**config.mk**
```make
export PLATFORM = ihp-sg13g2
export DESIGN_NAME = lc3_control_unit_flat
export DESIGN_NICKNAME = d
export VERILOG_FILES = /design/src/rtl/lc3_control_unit_if.sv /design/src/rtl/lc3_control_unit.sv /design/src/flat_wrapper.sv
export SDC_FILE = /design/constraint.sdc
export NUM_CORES = 1
export LEC_CHECK = 0
export BUFFER_PORTS_ARGS = -buffer_cell sg13g2_buf_2
export CAP_MARGIN = 20
export CORE_MARGIN = 20
export CORE_UTILIZATION = 45
export CTS_CLUSTER_DIAMETER = 150
export DETAILED_ROUTE_END_ITERATION = 10
export GPL_TIMING_DRIVEN = 0
export PLACE_DENSITY = 0.85
export SETUP_SLACK_MARGIN = 0.02
export SYNTH_ARGS = -nofsm -noshare
export SYNTH_HDL_FRONTEND = slang
export SYNTH_SLANG_ARGS = --single-unit
```
**constraint.sdc**
```tcl
create_clock -name clk -period 0.95 [get_ports clk]
set_input_delay 0.095 -clock clk [delete_from_list [all_inputs] [get_ports clk]]
set_output_delay 0.095 -clock clk [all_outputs]
set_load 0.02 [all_outputs]
```
**src/rtl/lc3_control_unit_if.sv**
```systemverilog
// Control-unit <-> datapath/memory bundle: status inputs in, control word and memory request out.
// master = control sequencer, slave = datapath / memory side.
interface lc3_control_unit_if #(
  parameter int STATE_W = 5
);
  logic               run;
  logic [15:0]        ir;
  logic               n;
  logic               z;
  logic               p;
  logic               mem_r;

  logic               ld_mar;
  logic               ld_mdr;
  logic               ld_ir;
  logic               ld_pc;
  logic               ld_reg;
  logic               ld_cc;
  logic               gate_pc;
  logic               gate_mdr;
  logic               gate_alu;
  logic               gate_marmux;
  logic [1:0]         pcmux;
  logic               addr1mux;
  logic [1:0]         addr2mux;
  logic               marmux;
  logic [1:0]         sr1mux;
  logic [1:0]         drmux;
  logic [1:0]         aluk;
  logic               mio_en;
  logic               r_w;
  logic               halted;
  logic               mem_err;
  logic [STATE_W-1:0] state_o;

  modport master (
    input  run, ir, n, z, p, mem_r,
    output ld_mar, ld_mdr, ld_ir, ld_pc, ld_reg, ld_cc,
           gate_pc, gate_mdr, gate_alu, gate_marmux,
           pcmux, addr1mux, addr2mux, marmux, sr1mux, drmux, aluk,
           mio_en, r_w, halted, mem_err, state_o
  );

  modport slave (
    output run, ir, n, z, p, mem_r,
    input  ld_mar, ld_mdr, ld_ir, ld_pc, ld_reg, ld_cc,
           gate_pc, gate_mdr, gate_alu, gate_marmux,
           pcmux, addr1mux, addr2mux, marmux, sr1mux, drmux, aluk,
           mio_en, r_w, halted, mem_err, state_o
  );
endinterface

```
**src/rtl/lc3_control_unit.sv**
```systemverilog
// Moore LC-3 sequencer (ADD/AND/NOT/BR/JMP/LD/ST/LDR/STR); fetch+decode 4 cycles, ALU/BR/JMP 5, loads/stores 7.
// Memory states stall on mem_r; a stall reaching MEM_WAIT_MAX cycles sets mem_err and halts.
module lc3_control_unit #(
  parameter int MEM_WAIT_MAX = 15,
  parameter int STATE_W      = 5
) (
  input  logic                 clk,
  input  logic                 reset,
  lc3_control_unit_if.master   bus
);

  localparam int CNT_W = $clog2(MEM_WAIT_MAX + 1);

  // S_IDLE is encoded as zero so the debug port reads 0 out of reset.
  typedef enum logic [4:0] {
    S_IDLE = 5'd0,
    S_F1   = 5'd1,
    S_F2   = 5'd2,
    S_F3   = 5'd3,
    S_DEC  = 5'd4,
    S_OP   = 5'd5,
    S_BR   = 5'd6,
    S_JMP  = 5'd7,
    S_LD1  = 5'd8,
    S_LDR1 = 5'd9,
    S_RD   = 5'd10,
    S_LD3  = 5'd11,
    S_ST1  = 5'd12,
    S_STR1 = 5'd13,
    S_ST2  = 5'd14,
    S_WR   = 5'd15,
    S_HALT = 5'd16
  } state_t;

  state_t           state;
  state_t           state_nxt;
  logic [CNT_W-1:0] wait_cnt;
  logic             mem_err_q;
  logic             in_wait;
  logic             timeout;
  logic             br_taken;
  logic [3:0]       opcode;
  logic             unused_ir;

  assign opcode    = bus.ir[15:12];
  assign unused_ir = ^bus.ir[8:0];
  assign br_taken  = (bus.ir[11] & bus.n) | (bus.ir[10] & bus.z) | (bus.ir[9] & bus.p);
  assign in_wait   = (state == S_F2) || (state == S_RD) || (state == S_WR);
  // A ready on the last allowed cycle still wins over the timeout.
  assign timeout   = in_wait && !bus.mem_r && (wait_cnt == CNT_W'(MEM_WAIT_MAX - 1));

  always_ff @(posedge clk or negedge reset) begin
    if (!reset) begin
      state     <= S_IDLE;
      wait_cnt  <= '0;
      mem_err_q <= 1'b0;
    end else begin
      state <= state_nxt;
      if (in_wait && !bus.mem_r && !timeout) begin
        wait_cnt <= wait_cnt + 1'b1;
      end else begin
        wait_cnt <= '0;
      end
      if (timeout) begin
        mem_err_q <= 1'b1;
      end
    end
  end

  assign bus.mem_err = mem_err_q;
  assign bus.state_o = STATE_W'(state);

  always_comb begin
    state_nxt       = state;
    bus.ld_mar      = 1'b0;
    bus.ld_mdr      = 1'b0;
    bus.ld_ir       = 1'b0;
    bus.ld_pc       = 1'b0;
    bus.ld_reg      = 1'b0;
    bus.ld_cc       = 1'b0;
    bus.gate_pc     = 1'b0;
    bus.gate_mdr    = 1'b0;
    bus.gate_alu    = 1'b0;
    bus.gate_marmux = 1'b0;
    bus.pcmux       = 2'b00;
    bus.addr1mux    = 1'b0;
    bus.addr2mux    = 2'b00;
    bus.marmux      = 1'b0;
    bus.sr1mux      = 2'b00;
    bus.drmux       = 2'b00;
    bus.aluk        = 2'b00;
    bus.mio_en      = 1'b0;
    bus.r_w         = 1'b0;
    bus.halted      = 1'b0;

    unique case (state)
      S_IDLE: begin
        if (bus.run) state_nxt = S_F1;
      end

      S_F1: begin
        bus.gate_pc = 1'b1;
        bus.ld_mar  = 1'b1;
        bus.ld_pc   = 1'b1;
        bus.pcmux   = 2'b00;
        state_nxt   = S_F2;
      end

      S_F2, S_RD: begin
        bus.mio_en = 1'b1;
        bus.r_w    = 1'b0;
        bus.ld_mdr = bus.mem_r;
        if (bus.mem_r) begin
          state_nxt = (state == S_F2) ? S_F3 : S_LD3;
        end else if (timeout) begin
          state_nxt = S_HALT;
        end
      end

      S_F3: begin
        bus.gate_mdr = 1'b1;
        bus.ld_ir    = 1'b1;
        state_nxt    = S_DEC;
      end

      S_DEC: begin
        case (opcode)
          4'b0001, 4'b0101, 4'b1001: state_nxt = S_OP;
          4'b0000:                   state_nxt = S_BR;
          4'b1100:                   state_nxt = S_JMP;
          4'b0010:                   state_nxt = S_LD1;
          4'b0110:                   state_nxt = S_LDR1;
          4'b0011:                   state_nxt = S_ST1;
          4'b0111:                   state_nxt = S_STR1;
          default:                   state_nxt = S_HALT;
        endcase
      end

      S_OP: begin
        bus.sr1mux   = 2'b01;
        bus.gate_alu = 1'b1;
        bus.ld_reg   = 1'b1;
        bus.ld_cc    = 1'b1;
        bus.drmux    = 2'b00;
        case (opcode)
          4'b0101: bus.aluk = 2'b01;
          4'b1001: bus.aluk = 2'b10;
          default: bus.aluk = 2'b00;
        endcase
        state_nxt = S_F1;
      end

      S_BR: begin
        if (br_taken) begin
          bus.ld_pc    = 1'b1;
          bus.pcmux    = 2'b10;
          bus.addr1mux = 1'b0;
          bus.addr2mux = 2'b10;
        end
        state_nxt = S_F1;
      end

      S_JMP: begin
        bus.ld_pc    = 1'b1;
        bus.pcmux    = 2'b10;
        bus.addr1mux = 1'b1;
        bus.addr2mux = 2'b00;
        bus.sr1mux   = 2'b01;
        state_nxt    = S_F1;
      end

      // PC-relative MAR load (LD/ST) versus BaseR+offset6 (LDR/STR).
      S_LD1, S_ST1: begin
        bus.gate_marmux = 1'b1;
        bus.marmux      = 1'b1;
        bus.addr1mux    = 1'b0;
        bus.addr2mux    = 2'b10;
        bus.ld_mar      = 1'b1;
        state_nxt       = (state == S_LD1) ? S_RD : S_ST2;
      end

      S_LDR1, S_STR1: begin
        bus.gate_marmux = 1'b1;
        bus.marmux      = 1'b1;
        bus.addr1mux    = 1'b1;
        bus.addr2mux    = 2'b01;
        bus.sr1mux      = 2'b01;
        bus.ld_mar      = 1'b1;
        state_nxt       = (state == S_LDR1) ? S_RD : S_ST2;
      end

      S_LD3: begin
        bus.gate_mdr = 1'b1;
        bus.ld_reg   = 1'b1;
        bus.ld_cc    = 1'b1;
        bus.drmux    = 2'b00;
        state_nxt    = S_F1;
      end

      S_ST2: begin
        bus.sr1mux   = 2'b00;
        bus.aluk     = 2'b11;
        bus.gate_alu = 1'b1;
        bus.ld_mdr   = 1'b1;
        state_nxt    = S_WR;
      end

      S_WR: begin
        bus.mio_en = 1'b1;
        bus.r_w    = 1'b1;
        if (bus.mem_r) begin
          state_nxt = S_F1;
        end else if (timeout) begin
          state_nxt = S_HALT;
        end
      end

      S_HALT: begin
        bus.halted = 1'b1;
        state_nxt  = S_HALT;
      end

      default: begin
        state_nxt = S_IDLE;
      end
    endcase
  end

endmodule

```
**src/flat_wrapper.sv**
```systemverilog
// flat-port wrapper written by rule: the top's interface ports become plain ports
module lc3_control_unit_flat 
#(
  parameter int MEM_WAIT_MAX = 15,
  parameter int STATE_W      = 5
)
  (clk, reset, bus_run, bus_ir, bus_n, bus_z, bus_p, bus_mem_r, bus_ld_mar, bus_ld_mdr, bus_ld_ir, bus_ld_pc, bus_ld_reg, bus_ld_cc, bus_gate_pc, bus_gate_mdr, bus_gate_alu, bus_gate_marmux, bus_pcmux, bus_addr1mux, bus_addr2mux, bus_marmux, bus_sr1mux, bus_drmux, bus_aluk, bus_mio_en, bus_r_w, bus_halted, bus_mem_err, bus_state_o);
  lc3_control_unit_if #(.STATE_W(STATE_W)) bus_i ();
  input  logic clk;
  input  logic reset;
  input wire logic [$bits(bus_i.run)-1:0] bus_run;
  input wire logic [$bits(bus_i.ir)-1:0] bus_ir;
  input wire logic [$bits(bus_i.n)-1:0] bus_n;
  input wire logic [$bits(bus_i.z)-1:0] bus_z;
  input wire logic [$bits(bus_i.p)-1:0] bus_p;
  input wire logic [$bits(bus_i.mem_r)-1:0] bus_mem_r;
  output wire logic [$bits(bus_i.ld_mar)-1:0] bus_ld_mar;
  output wire logic [$bits(bus_i.ld_mdr)-1:0] bus_ld_mdr;
  output wire logic [$bits(bus_i.ld_ir)-1:0] bus_ld_ir;
  output wire logic [$bits(bus_i.ld_pc)-1:0] bus_ld_pc;
  output wire logic [$bits(bus_i.ld_reg)-1:0] bus_ld_reg;
  output wire logic [$bits(bus_i.ld_cc)-1:0] bus_ld_cc;
  output wire logic [$bits(bus_i.gate_pc)-1:0] bus_gate_pc;
  output wire logic [$bits(bus_i.gate_mdr)-1:0] bus_gate_mdr;
  output wire logic [$bits(bus_i.gate_alu)-1:0] bus_gate_alu;
  output wire logic [$bits(bus_i.gate_marmux)-1:0] bus_gate_marmux;
  output wire logic [$bits(bus_i.pcmux)-1:0] bus_pcmux;
  output wire logic [$bits(bus_i.addr1mux)-1:0] bus_addr1mux;
  output wire logic [$bits(bus_i.addr2mux)-1:0] bus_addr2mux;
  output wire logic [$bits(bus_i.marmux)-1:0] bus_marmux;
  output wire logic [$bits(bus_i.sr1mux)-1:0] bus_sr1mux;
  output wire logic [$bits(bus_i.drmux)-1:0] bus_drmux;
  output wire logic [$bits(bus_i.aluk)-1:0] bus_aluk;
  output wire logic [$bits(bus_i.mio_en)-1:0] bus_mio_en;
  output wire logic [$bits(bus_i.r_w)-1:0] bus_r_w;
  output wire logic [$bits(bus_i.halted)-1:0] bus_halted;
  output wire logic [$bits(bus_i.mem_err)-1:0] bus_mem_err;
  output wire logic [$bits(bus_i.state_o)-1:0] bus_state_o;
  assign bus_i.run = bus_run;
  assign bus_i.ir = bus_ir;
  assign bus_i.n = bus_n;
  assign bus_i.z = bus_z;
  assign bus_i.p = bus_p;
  assign bus_i.mem_r = bus_mem_r;
  assign bus_ld_mar = bus_i.ld_mar;
  assign bus_ld_mdr = bus_i.ld_mdr;
  assign bus_ld_ir = bus_i.ld_ir;
  assign bus_ld_pc = bus_i.ld_pc;
  assign bus_ld_reg = bus_i.ld_reg;
  assign bus_ld_cc = bus_i.ld_cc;
  assign bus_gate_pc = bus_i.gate_pc;
  assign bus_gate_mdr = bus_i.gate_mdr;
  assign bus_gate_alu = bus_i.gate_alu;
  assign bus_gate_marmux = bus_i.gate_marmux;
  assign bus_pcmux = bus_i.pcmux;
  assign bus_addr1mux = bus_i.addr1mux;
  assign bus_addr2mux = bus_i.addr2mux;
  assign bus_marmux = bus_i.marmux;
  assign bus_sr1mux = bus_i.sr1mux;
  assign bus_drmux = bus_i.drmux;
  assign bus_aluk = bus_i.aluk;
  assign bus_mio_en = bus_i.mio_en;
  assign bus_r_w = bus_i.r_w;
  assign bus_halted = bus_i.halted;
  assign bus_mem_err = bus_i.mem_err;
  assign bus_state_o = bus_i.state_o;
  lc3_control_unit #(.MEM_WAIT_MAX(MEM_WAIT_MAX), .STATE_W(STATE_W)) u_core (.clk(clk), .reset(reset), .bus(bus_i));
endmodule
```
======== Yosys cells after proc, flatten, opt, wreduce, memory -nomap -nowiden ========
Memories as Yosys holds them, arrays and structs flattened.
Index checks and enable logic that the tools add are counted.
W data, S select, Z words.
operators by class
  muxes and demuxes ....................... 29
  equality and inequality tests ........... 20
  add/sub/neg operators ................... 1
  reductions and logical operators ........ 21
  bitwise logic cells ..................... 5
operators with widths
  cell                   count
  $pmux W5 S11           1
  $eq A5 B4 Y1 const B   8
  $eq A5 B3 Y1 const B   4
  $mux W5                4
  $reduce_or A2 Y1       7
  $mux W1                13
  $pmux W2 S2            3
  $reduce_or A4 Y1       3
  $eq A5 B2 Y1 const B   2
  $eq A4 B4 Y1 const B   2
  $mux W4                2
  $mux W3                2
  $pmux W2 S3            1
  $reduce_or A3 Y1       2
  $eq A5 B1 Y1 const B   1
  $eq A5 B5 Y1 const B   1
  $logic_not A5 Y1       1
  $reduce_or A5 Y1       1
  $add A4 B1 Y4 const B  1
  $eq A4 B3 Y1 const B   1
  $pmux W1 S2            2
  $and A1 B1 Y1          3
  $logic_and A1 B1 Y1    3
  $logic_not A1 Y1       2
  4 further kinds        6
word-level totals
  word-level logic and storage cells ...... 80
  output and inout port bits .............. 31
  memories kept ........................... 1
  ROM bits ................................ 80
  input bits .............................. 23
  register bits ........................... 10
memory list
  memory           depth  bits a word  rd ports  clocked after Yosys merged registers in  wr ports  RTL line                 text
  (no name shown)  16     5            1         0                                        0         lc3_control_unit.sv:127  case (opcode)

======== Depth between registers and ports, before layout ========
Gate-level depths: netlist of the first run.
  word-level depth ........................ 8
  gate-level depth with buffers ........... 5
  gate-level depth less buffers ........... 4

======== Worst setup path after synthesis of the first run ========
OpenSTA, ideal clock, no wires.
  path kind ............................... register -> output
  from .................................... register u_core.state[2] (netlist: u_core.bus.state_o[2])
  to ...................................... output bus_ld_pc
  slack ................................... -148 ps
  arrival time ............................ 1003 ps
  data required time ...................... 855 ps
  path buffers ............................ 1
  stages on the path, launching flop included .. 6
  cell sequence ........................... dfrbpq_1 buf_16 inv_8 nand2_1 nor4_1 nand2b_1
on the way
  longest elaborated chain between the ends .. 3
  elaborated cells on any way between the ends .. 5
  classes of those cells .................. 3 x eq/ne; 1 x mux; 1 x reduce/logical
ends and longest elaborated chain
  item                                                 RTL line                text
  start: declaration                                   lc3_control_unit.sv:35  state_t state;
  start signal: assignment                             lc3_control_unit.sv:58  state <= state_nxt;
  $eq A5 B1 Y1 / $eq A5 B3 Y1 (equally long branches)  lc3_control_unit.sv:96  unique case (state)
  $reduce_or A2 Y1 (no line)                           --
  $pmux W1 S2 (*)                                      lc3_control_unit.sv:96
  end: declaration                                     flat_wrapper.sv:20      output wire logic [$bits(bus_i.ld_pc)-1:0] bus_ld_pc;
Mark *: on every way between the ends. The rest lies on a longest branch, timed or not.

======== Final worst setup path of the first run ========
  from .................................... register u_core.state[2] (netlist: u_core.bus.state_o[2])
  to ...................................... output bus_ld_reg
on the way
  longest elaborated chain between the ends .. 3
  elaborated cells on any way between the ends .. 4
  classes of those cells .................. 2 x eq/ne; 1 x mux; 1 x reduce/logical
ends and longest elaborated chain
  item                                                 RTL line                text
  $eq A5 B4 Y1 / $eq A5 B3 Y1 (equally long branches)  lc3_control_unit.sv:96
  $reduce_or A2 Y1 (no line) (*)                       --
  $mux W1 (*)                                          lc3_control_unit.sv:96
  end: declaration                                     flat_wrapper.sv:21      output wire logic [$bits(bus_i.ld_reg)-1:0] bus_ld_reg;
Marks and branches as above.

==> impl_metrics.ini, run 1 <==
[outcome]
status = finished with violations
violations = negative setup slack

[flow_run]
maxCapViolCount = 0

[clock_network]
cts-root-buf = buf_2
cts_made_buffers = 3
cts_hold_buf = 0
htreeDepth = 1
cts_tree = built
clk_pin_slew_ns = 0.08
clkLatencyLatePin_ns = 0.18
cts_sinks = 10
cts_buffer_depth = 2

[timing]
holdWs_ns = 0.104
fin_tns_setup_ns = -3.69
drv_fanout = 0
rsz0062_at_grt = yes
final.setup_skew_ns = 0.0197
period_share_pct = 122
fin_ws_ns = -0.204
finalHoldViolations = 0
max_freq_mhz = 866
fin_crit_ns = 1.15
setup_viol = 31
tightest_slew_ns = 0.262
slew_viol_final = 0
max_slew_margin_pct = 89.6

[floorplanning]
core_sq_um = 3890
rows = 16
nWellTaps = 0
io_pins = 54
fp.dieH_um = 105
die_area_sq_um = 11000
die_x_um = 105
start_util_pct = 48.4

[logic_synthesis]
yosysSeqAreaShare_pct = 26.0
yosysTopAreaCell = dfrbpq_1
ys_seq_elements = 10
ys.flop_type = dfrbpq_1
synth_compound_area_share_pct = 20.2
syn_area_sq_um = 1880
yosysWarnings = 1
synth_simple_gate_area_share_pct = 36.6
synth_cell_types = 33
synth_comb_area_leader = simple AND/OR/NAND/NOR gates
yosys-top-cells-area = dfrbpq_1 (26%), a21oi_1 (7.7%), buf_16 (7.2%)
synthMuxAreaShare_pct = 0
synth_xor_area_share_pct = 0.771
syn_inst = 145
synth_most_common_cell = a21oi_1
synth_top_area_share_pct = 26.0
synthTopCellsByCount = a21oi_1 (16), o21ai_1 (12), nand2_1 (11), dfrbpq_1 (10), nor2_1 (10)
postSynthAreaPerCell_sq_um = 13.0

[global_routing]
grt_pass1_vias = 1458
grt_max_degree = 9
grt_pass1_wl_um = 9710
track_usage_pct = 8.24
antenna_found_initial = 0
overflow = 0

[route]
via_per_inst = 6.84
via_count = 1669
postRouteAntennaNets = 0
drc_errors = 0
drt_iter0_drc = 269
drt-wirelength-per-cell_um = 33.6
firstDrtPassIters = 4
wirelength_um = 8210

[worst_setup_path]
cp.arrival_ns = 1.06
critPathLaunchType = register
path_class = reg -> out
cp_max_fo = 6
cp.required_ns = 0.85
end_kind = primary output

[place]
gp_congestion = 0.512
dp_hpwl_um = 3940
port_buffers = 40
pre_cts_ws_ns = -0.189

[finish]
area_delta_synth_final_pct = 76.3
insertedDiodeCount = 0
drive_gt1_share_pct = 50.4
finalNetCount = 268
final_core_util_pct = 85.4

[power]
p_total_mw = 4.22
p_per_area_nw_per_um2 = 1270
leakage_nw = 82.9
ir_worst_vdd_mv = 9.89

[min_path]
hold_path.class = in -> async
-- layer usage --
metal   track usage (%)  wire length (um)  up-vias
Metal1                -                 -      701
Metal4             1.86              1560        6
Metal2             22.4              3630      762
Metal5                0                22        -
Metal3             10.7              2990      200
-- worst max-delay path: stages (launching register included) --
cell and delay (ns):
dfrbpq_2 0.22, buf_16 0.08, buf_16 0.07, nor2b_2 0.15
nand2_2 0.09, a21oi_2 0.11, buf_2 0.11, buf_8 0.07
-- what timing repair did --
action / in CTS / in global routing
gates resized for setup: 55 / 40
pin swaps: 26 / 25
setup endpoints to repair: 31 / 31
setup buffers: 30 / 20
-- layout make-up --
cell class	instances	area, sq um
fill	114	570
tie	4	29.0
sequential	10	503
clock buffer	4	34.5
buffer	11	236
multi-input combinational	112	1250
inverter	10	70.8
timing repair buffer	93	1200
-- power breakdown --
part | internal [mW] | switching [mW]
clock | 0.0748 | 0.104
combinational | 1.71 | 1.51
sequential | 0.728 | 0.0973
-- final timing paths --
kind	start	end	slack, ns	cells after the start
max	u_core.bus.state_o[2]	bus_ld_reg	-0.20	7
min	reset	u_core.wait_cnt[2]	0.10	1
max reg2reg	u_core.bus.state_o[2]	u_core.bus.state_o[0]	-0.20	7
min reg2reg	u_core.bus.mem_err	u_core.bus.mem_err	0.32	1
max in group asynchronous	reset	u_core.bus.state_o[2]	0.50	2
min in group clk	bus_mem_r	u_core.wait_cnt[2]	0.27	4
-- flip-flops by register name (all words and copies together), names as in the netlist --
signal,flops
u_core.bus.mem_err,1
u_core.bus.state_o,5
u_core.wait_cnt,4
-- metrics by stage --
stage | cells | area (sq um)
after floorplan | 148 | 1940
after global placement | 188 | 2310
after detailed placement | 195 | 2360
after CTS | 228 | 2980
after global routing | 244 | 3320
final | 244 | 3320
-- cell usage in the layout, fill, tap and decap left out --
cell | Yosys | final
inv_2 | 0 | 2
tielo | 1 | 4
a22oi_1 | 3 | 3
nor2_2 | 0 | 8
inv_8 | 1 | 1
or3_1 | 1 | 1
xnor2_1 | 1 | 1
o21ai_1 | 12 | 12
and3_1 | 4 | 4
or2_2 | 1 | 1
buf_8 | 2 | 15
inv_1 | 9 | 7
nor3_2 | 1 | 6
nor4_1 | 3 | 1
buf_2 | 0 | 48
nand2_2 | 1 | 6
nand2b_1 | 5 | 4
dfrbpq_1 | 10 | 3
or2_1 | 2 | 2
nor3_1 | 6 | 1
a21oi_1 | 16 | 8
nand3_1 | 6 | 6
nor2b_2 | 1 | 4
buf_4 | 0 | 1
a221oi_1 | 2 | 2
a21o_1 | 4 | 4
nand3b_1 | 1 | 1
nand4_1 | 3 | 3
nor4_2 | 1 | 3
nand2_1 | 11 | 6
buf_16 | 3 | 9
nor2_1 | 10 | 2
a21oi_2 | 1 | 9
and2_1 | 6 | 5
nor2b_1 | 9 | 6
buf_1 | 7 | 35
nand2b_2 | 1 | 2
and2_2 | 0 | 1
dfrbpq_2 | 0 | 7
-- logic make-up (layout without fill, tap and decap cells) --
family                 after synthesis  count (layout)
XOR/XNOR                             1               1
flip-flops                          10              10
other                                1               4
buffers and inverters               22             118
AND/OR/NAND/NOR                     73              73
AO/OA/AOI/OAI                       38              38
(Power assumes the default switching activity.)
==> inputs of run 2 (changes only) <==
Settings changed: BUFFER_PORTS_ARGS -buffer_cell sg13g2_buf_2 to default, CORE_MARGIN 20 to 18, DONT_BUFFER_PORTS from default to 1, PLACE_DENSITY 0.85 to 0.7.
==> impl_metrics.ini, run 2 (synthesis gave the netlist of run 1 again) <==
[outcome]
status = finished with violations
violations = negative setup slack

[route]
firstDrtPassIters = 4
drt-wirelength-per-cell_um = 32.4
wl_metal2_um = 3340
postRouteAntennaNets = 0
wl_metal3_um = 2350
via_per_inst = 6.70
drt_iter0_drc = 118
via_count = 1266
dr_wl_metal4_um = 430
drc_errors = 0
wirelength_um = 6120

[power]
p_per_area_nw_per_um2 = 1370
ir_worst_vdd_mv = 13.0
leakage_nw = 100

[worst_setup_path]
crit_family = simple AND/OR/NAND/NOR gates
cp.arrival_ns = 1.27
worst-path-buf-inv = 4
crit_chain = buf_16, buf_16, buf_16, buf_16, nand3_1, a21oi_2, nand2_2, nor3_2
end_kind = register
rr_startpoint = u_core.bus.state_o[2]
cp.required_ns = 0.99
cp_max_fo = 4
cp_slowest_cell = dfrbpq_2
path_class = reg -> reg
cpMostUsedCell = buf_16
slowest_delay_ns = 0.26
cp-startpoint = u_core.bus.state_o[2]
critPathLaunchType = register

[finish]
drive_gt1_share_pct = 42.3
multi_input_area_sq_um = 1250
layout_common_cells = buf_1 (22), buf_16 (12), o21ai_1 (12), buf_8 (11), a21oi_2 (10)
finalNetCount = 213
fillCellCount = 152
area_delta_synth_final_pct = 53.6
mostFrequentLayoutCell = buf_1
insertedDiodeCount = 0
largest_register_ffs = 5
regArea_sq_um = 499
final_core_util_pct = 74.3

[place]
pre_cts_ws_ns = -0.298
gp_congestion = 0.515
dp_hpwl_um = 3580
port_buffers = 0

[clock_network]
cts_sinks = 10
cts_made_buffers = 3
cts_tree = built
cts-root-buf = buf_2
clkLatencyLatePin_ns = 0.17
clk_pin_slew_ns = 0.06
cts_hold_buf = 0
htreeDepth = 1
cts_buffer_depth = 2

[global_routing]
grt_pass1_wl_um = 8250
overflow = 0
antenna_found_initial = 0
track_usage_pct = 7.88
grt_pass1_vias = 1165
grt_max_degree = 11

[flow_run]
maxCapViolCount = 0

[timing]
rsz0062_at_grt = yes
fin_ws_ns = -0.283
max_slew_margin_pct = 87.5
period_share_pct = 130
fin_crit_ns = 1.23
slew_viol_final = 0
final.setup_skew_ns = 0.00580
tightest_slew_ns = 0.312
drv_fanout = 0
setup_viol = 31
max_freq_mhz = 811
finalHoldViolations = 0

[floorplanning]
rows = 16
die_area_sq_um = 10100
die_x_um = 101
io_pins = 54
core_sq_um = 3890
fp.dieH_um = 101
start_util_pct = 48.4
nWellTaps = 0

[min_path]
hold_path.class = in -> async
==> run 2: cell count changes in the layout (fill, tap and decap cells not counted), sizes merged <==
cell,change
buf,-55
==> run 2: area by class of cell <==
| class | count | area share [%] |
|---|---|---|
| flip-flops and latches | 10 | 17.3 |
| repair buffers | 37 | 24.3 |
| inverters | 10 | 2.45 |
| tie cells | 4 | 1.00 |
| multi-input cells | 112 | 43.3 |
| clock buffers | 4 | 1.19 |
| plain buffers | 12 | 10.5 |
==> run 2: stage by stage <==
step                      TNS, ns  hold WS (ns)  power, mW  instances  instance area [sq um]
after floorplan                 0         0.192       2.03        148                   1940
after global placement      -1.30         0.196       2.25        148                   1940
after detailed placement    -5.23         0.196       2.32        152                   1970
after CTS                   -4.28        0.0248       3.45        181                   2660
after global routing        -7.85       0.00721       4.14        189                   2890
final                       -5.88        0.0194       3.96        189                   2890
==> run 2: timing repair <==
item                       in CTS  in global routing
setup buffers                  25                 10
setup endpoints to repair      31                 31
pin swaps                      21                 23
gates resized for setup        60                 21
==> run 2: path summary, 6_finish.rpt <==
kind / to / slack [ns] / cells after the start
max in group asynchronous: u_core.wait_cnt[3] / 0.90 / 0
hold reg to reg: u_core.bus.mem_err / 0.36 / 1
setup / recovery: u_core.wait_cnt[0] / -0.28 / 8
setup reg to reg: u_core.wait_cnt[0] / -0.28 / 8
hold / removal: u_core.bus.mem_err / 0.02 / 0
min in group clk: u_core.bus.state_o[4] / 0.07 / 2
==> run 2: report_power, final <==
group / total [mW] / switching [mW] / internal [mW]
combinational: 2.90 / 1.26 / 1.64
sequential: 0.890 / 0.160 / 0.730
clock: 0.164 / 0.0894 / 0.0745
total: 3.96 / 1.51 / 2.44
==> run 2: metal layers <==
metal | GRT usage (%) | up-vias | share of wire (%)
Metal1 | - | 589 | -
Metal2 | 22.5 | 601 | 54
Metal3 | 10.4 | 76 | 38
Metal4 | 0.198 | 0 | 7.0
Metal5 | 0 | - | 0
==> inputs of run 3 (changes only) <==
Settings changed: PLACE_DENSITY 0.7 to 0.66.
==> impl_metrics.ini, run 3 (synthesis gave the netlist of run 1 again) <==
[finish]
layout_common_cells = buf_1 (16), o21ai_1 (12), a21oi_2 (10), buf_16 (9)
finalNetCount = 201
insertedDiodeCount = 0
area_delta_synth_final_pct = 39.0
design_area_sq_um = 2620
largest_register_ffs = 5
drive_gt1_share_pct = 39.0
mostFrequentLayoutCell = buf_1

[floorplanning]
nWellTaps = 0
start_util_pct = 48.4
io_pins = 54
die_x_um = 101
die_area_sq_um = 10100
core_sq_um = 3890
fp.dieH_um = 101
rows = 16

[global_routing]
grt_pass1_wl_um = 6790
grt_max_degree = 11
antenna_found_initial = 0
grt_pass1_vias = 1027
overflow = 0
track_usage_pct = 6.16

[clock_network]
cts_made_buffers = 3
cts_sinks = 10
cts_hold_buf = 0
cts_buffer_depth = 2
cts_tree = built
htreeDepth = 1
cts-root-buf = buf_2
clkLatencyLatePin_ns = 0.16
clk_pin_slew_ns = 0.06

[timing]
max_freq_mhz = 816
setup_viol = 31
final.setup_skew_ns = 0.00792
max_slew_margin_pct = 86.8
period_share_pct = 129
drv_fanout = 0
rsz0062_at_grt = yes
tightest_slew_ns = 0.332
slew_viol_final = 0
fin_tns_setup_ns = -3.89
holdWs_ns = 0.0238
fin_ws_ns = -0.276
finalHoldViolations = 0
fin_crit_ns = 1.23

[worst_setup_path]
path_class = reg -> out
crit_path_end = bus_ld_reg
cpMostUsedCell = buf_16
crit_family = buffers and inverters
rr_startpoint = u_core.bus.state_o[2]
crit_chain = buf_16, buf_16, nor2b_2, nand2_2, a21oi_2, buf_8
cp.required_ns = 0.85
end_kind = primary output
cp.arrival_ns = 1.13
critPathLaunchType = register
reg2reg_depth = 8
worst-path-stages = 6
worstReg2RegEnd = u_core.bus.state_o[0]
cp_slowest_cell = dfrbpq_2
worst-path-buf-inv = 3
reg2reg_setup_slack_ns = -0.20
cp_max_fo = 4
cp-startpoint = u_core.bus.state_o[2]
slowest_delay_ns = 0.25

[route]
drt-wirelength-per-cell_um = 30.1
via_count = 1176
drt_iter0_drc = 117
via_per_inst = 6.64
wirelength_um = 5330
postRouteAntennaNets = 0
drc_errors = 0
firstDrtPassIters = 4

[outcome]
violations = negative setup slack
status = finished with violations

[place]
placed_cell_area_sq_um = 1970
gp_congestion = 0.518
port_buffers = 0
dp_hpwl_um = 3400
pre_cts_ws_ns = -0.299

[power]
leakage_nw = 108
ir_worst_vdd_mv = 5.34
p_total_mw = 3.42
p_per_area_nw_per_um2 = 1310

[flow_run]
maxCapViolCount = 0

[min_path]
hold_path.class = in -> async
run 3: cell types whose count changed in the layout (fill, tap and decap cells not counted), sizes merged:
cell and delta:
buf -12
run 3: worst min path at each step:
| stage | cells after the start | startpoint | end | slack [ns] |
|---|---|---|---|---|
| 6_report | 0 | reset | u_core.wait_cnt[0] | 0.02 |
| 5_1_grt | 0 | reset | u_core.bus.mem_err | 0.01 |
| 4_1_cts | 0 | reset | u_core.bus.mem_err | 0.02 |
| 3_5_place_dp | 0 | reset | u_core.bus.mem_err | 0.20 |
| 3_3_place_gp | 0 | reset | u_core.bus.mem_err | 0.20 |
| 2_1_floorplan | 0 | reset | u_core.bus.mem_err | 0.19 |
run 3: cell type report:
class / count / area [sq um]
buffer: 12 / 305
clock buffer: 4 / 34.5
fill: 176 / 1270
inverter: 10 / 68.9
multi-input combinational: 112 / 1240
sequential: 10 / 499
tie: 4 / 29.0
timing repair buffer: 25 / 446
run 3: worst register-to-register path, stage delays in order (launching register included):
cell,delay [ns]
dfrbpq_2,0.24
buf_16,0.10
buf_16,0.07
buf_16,0.07
buf_8,0.07
nor2_2,0.10
nor3_1,0.07
a221oi_1,0.19
o21ai_1,0.11
run 3: repair_timing:
item,4_1_cts,5_1_grt
setup buffers,9,13
endpoints found under the setup margin,31,31
gates resized for setup,32,37
pin swaps,11,29
run 3: report_power, final:
group	total, mW	internal, mW	switching [mW]
logic	2.37	1.28	1.09
clock network	0.162	0.0746	0.0878
registers	0.888	0.730	0.158
run 3: routing by layer:
metal,global-route usage [%],routed length [um],share of wire [%]
Metal2,16.3,2690,51
Metal3,9.19,2170,41
Metal4,0,459,8.6
Metal5,0,0,0
run 3: per-stage QoR:
stage | util [%] | instances
floorplan | - | 148
global placement | 50.0 | 148
detailed placement | 50.7 | 152
CTS | 58.5 | 165
global route | 67.3 | 177
finish | 67.3 | 177
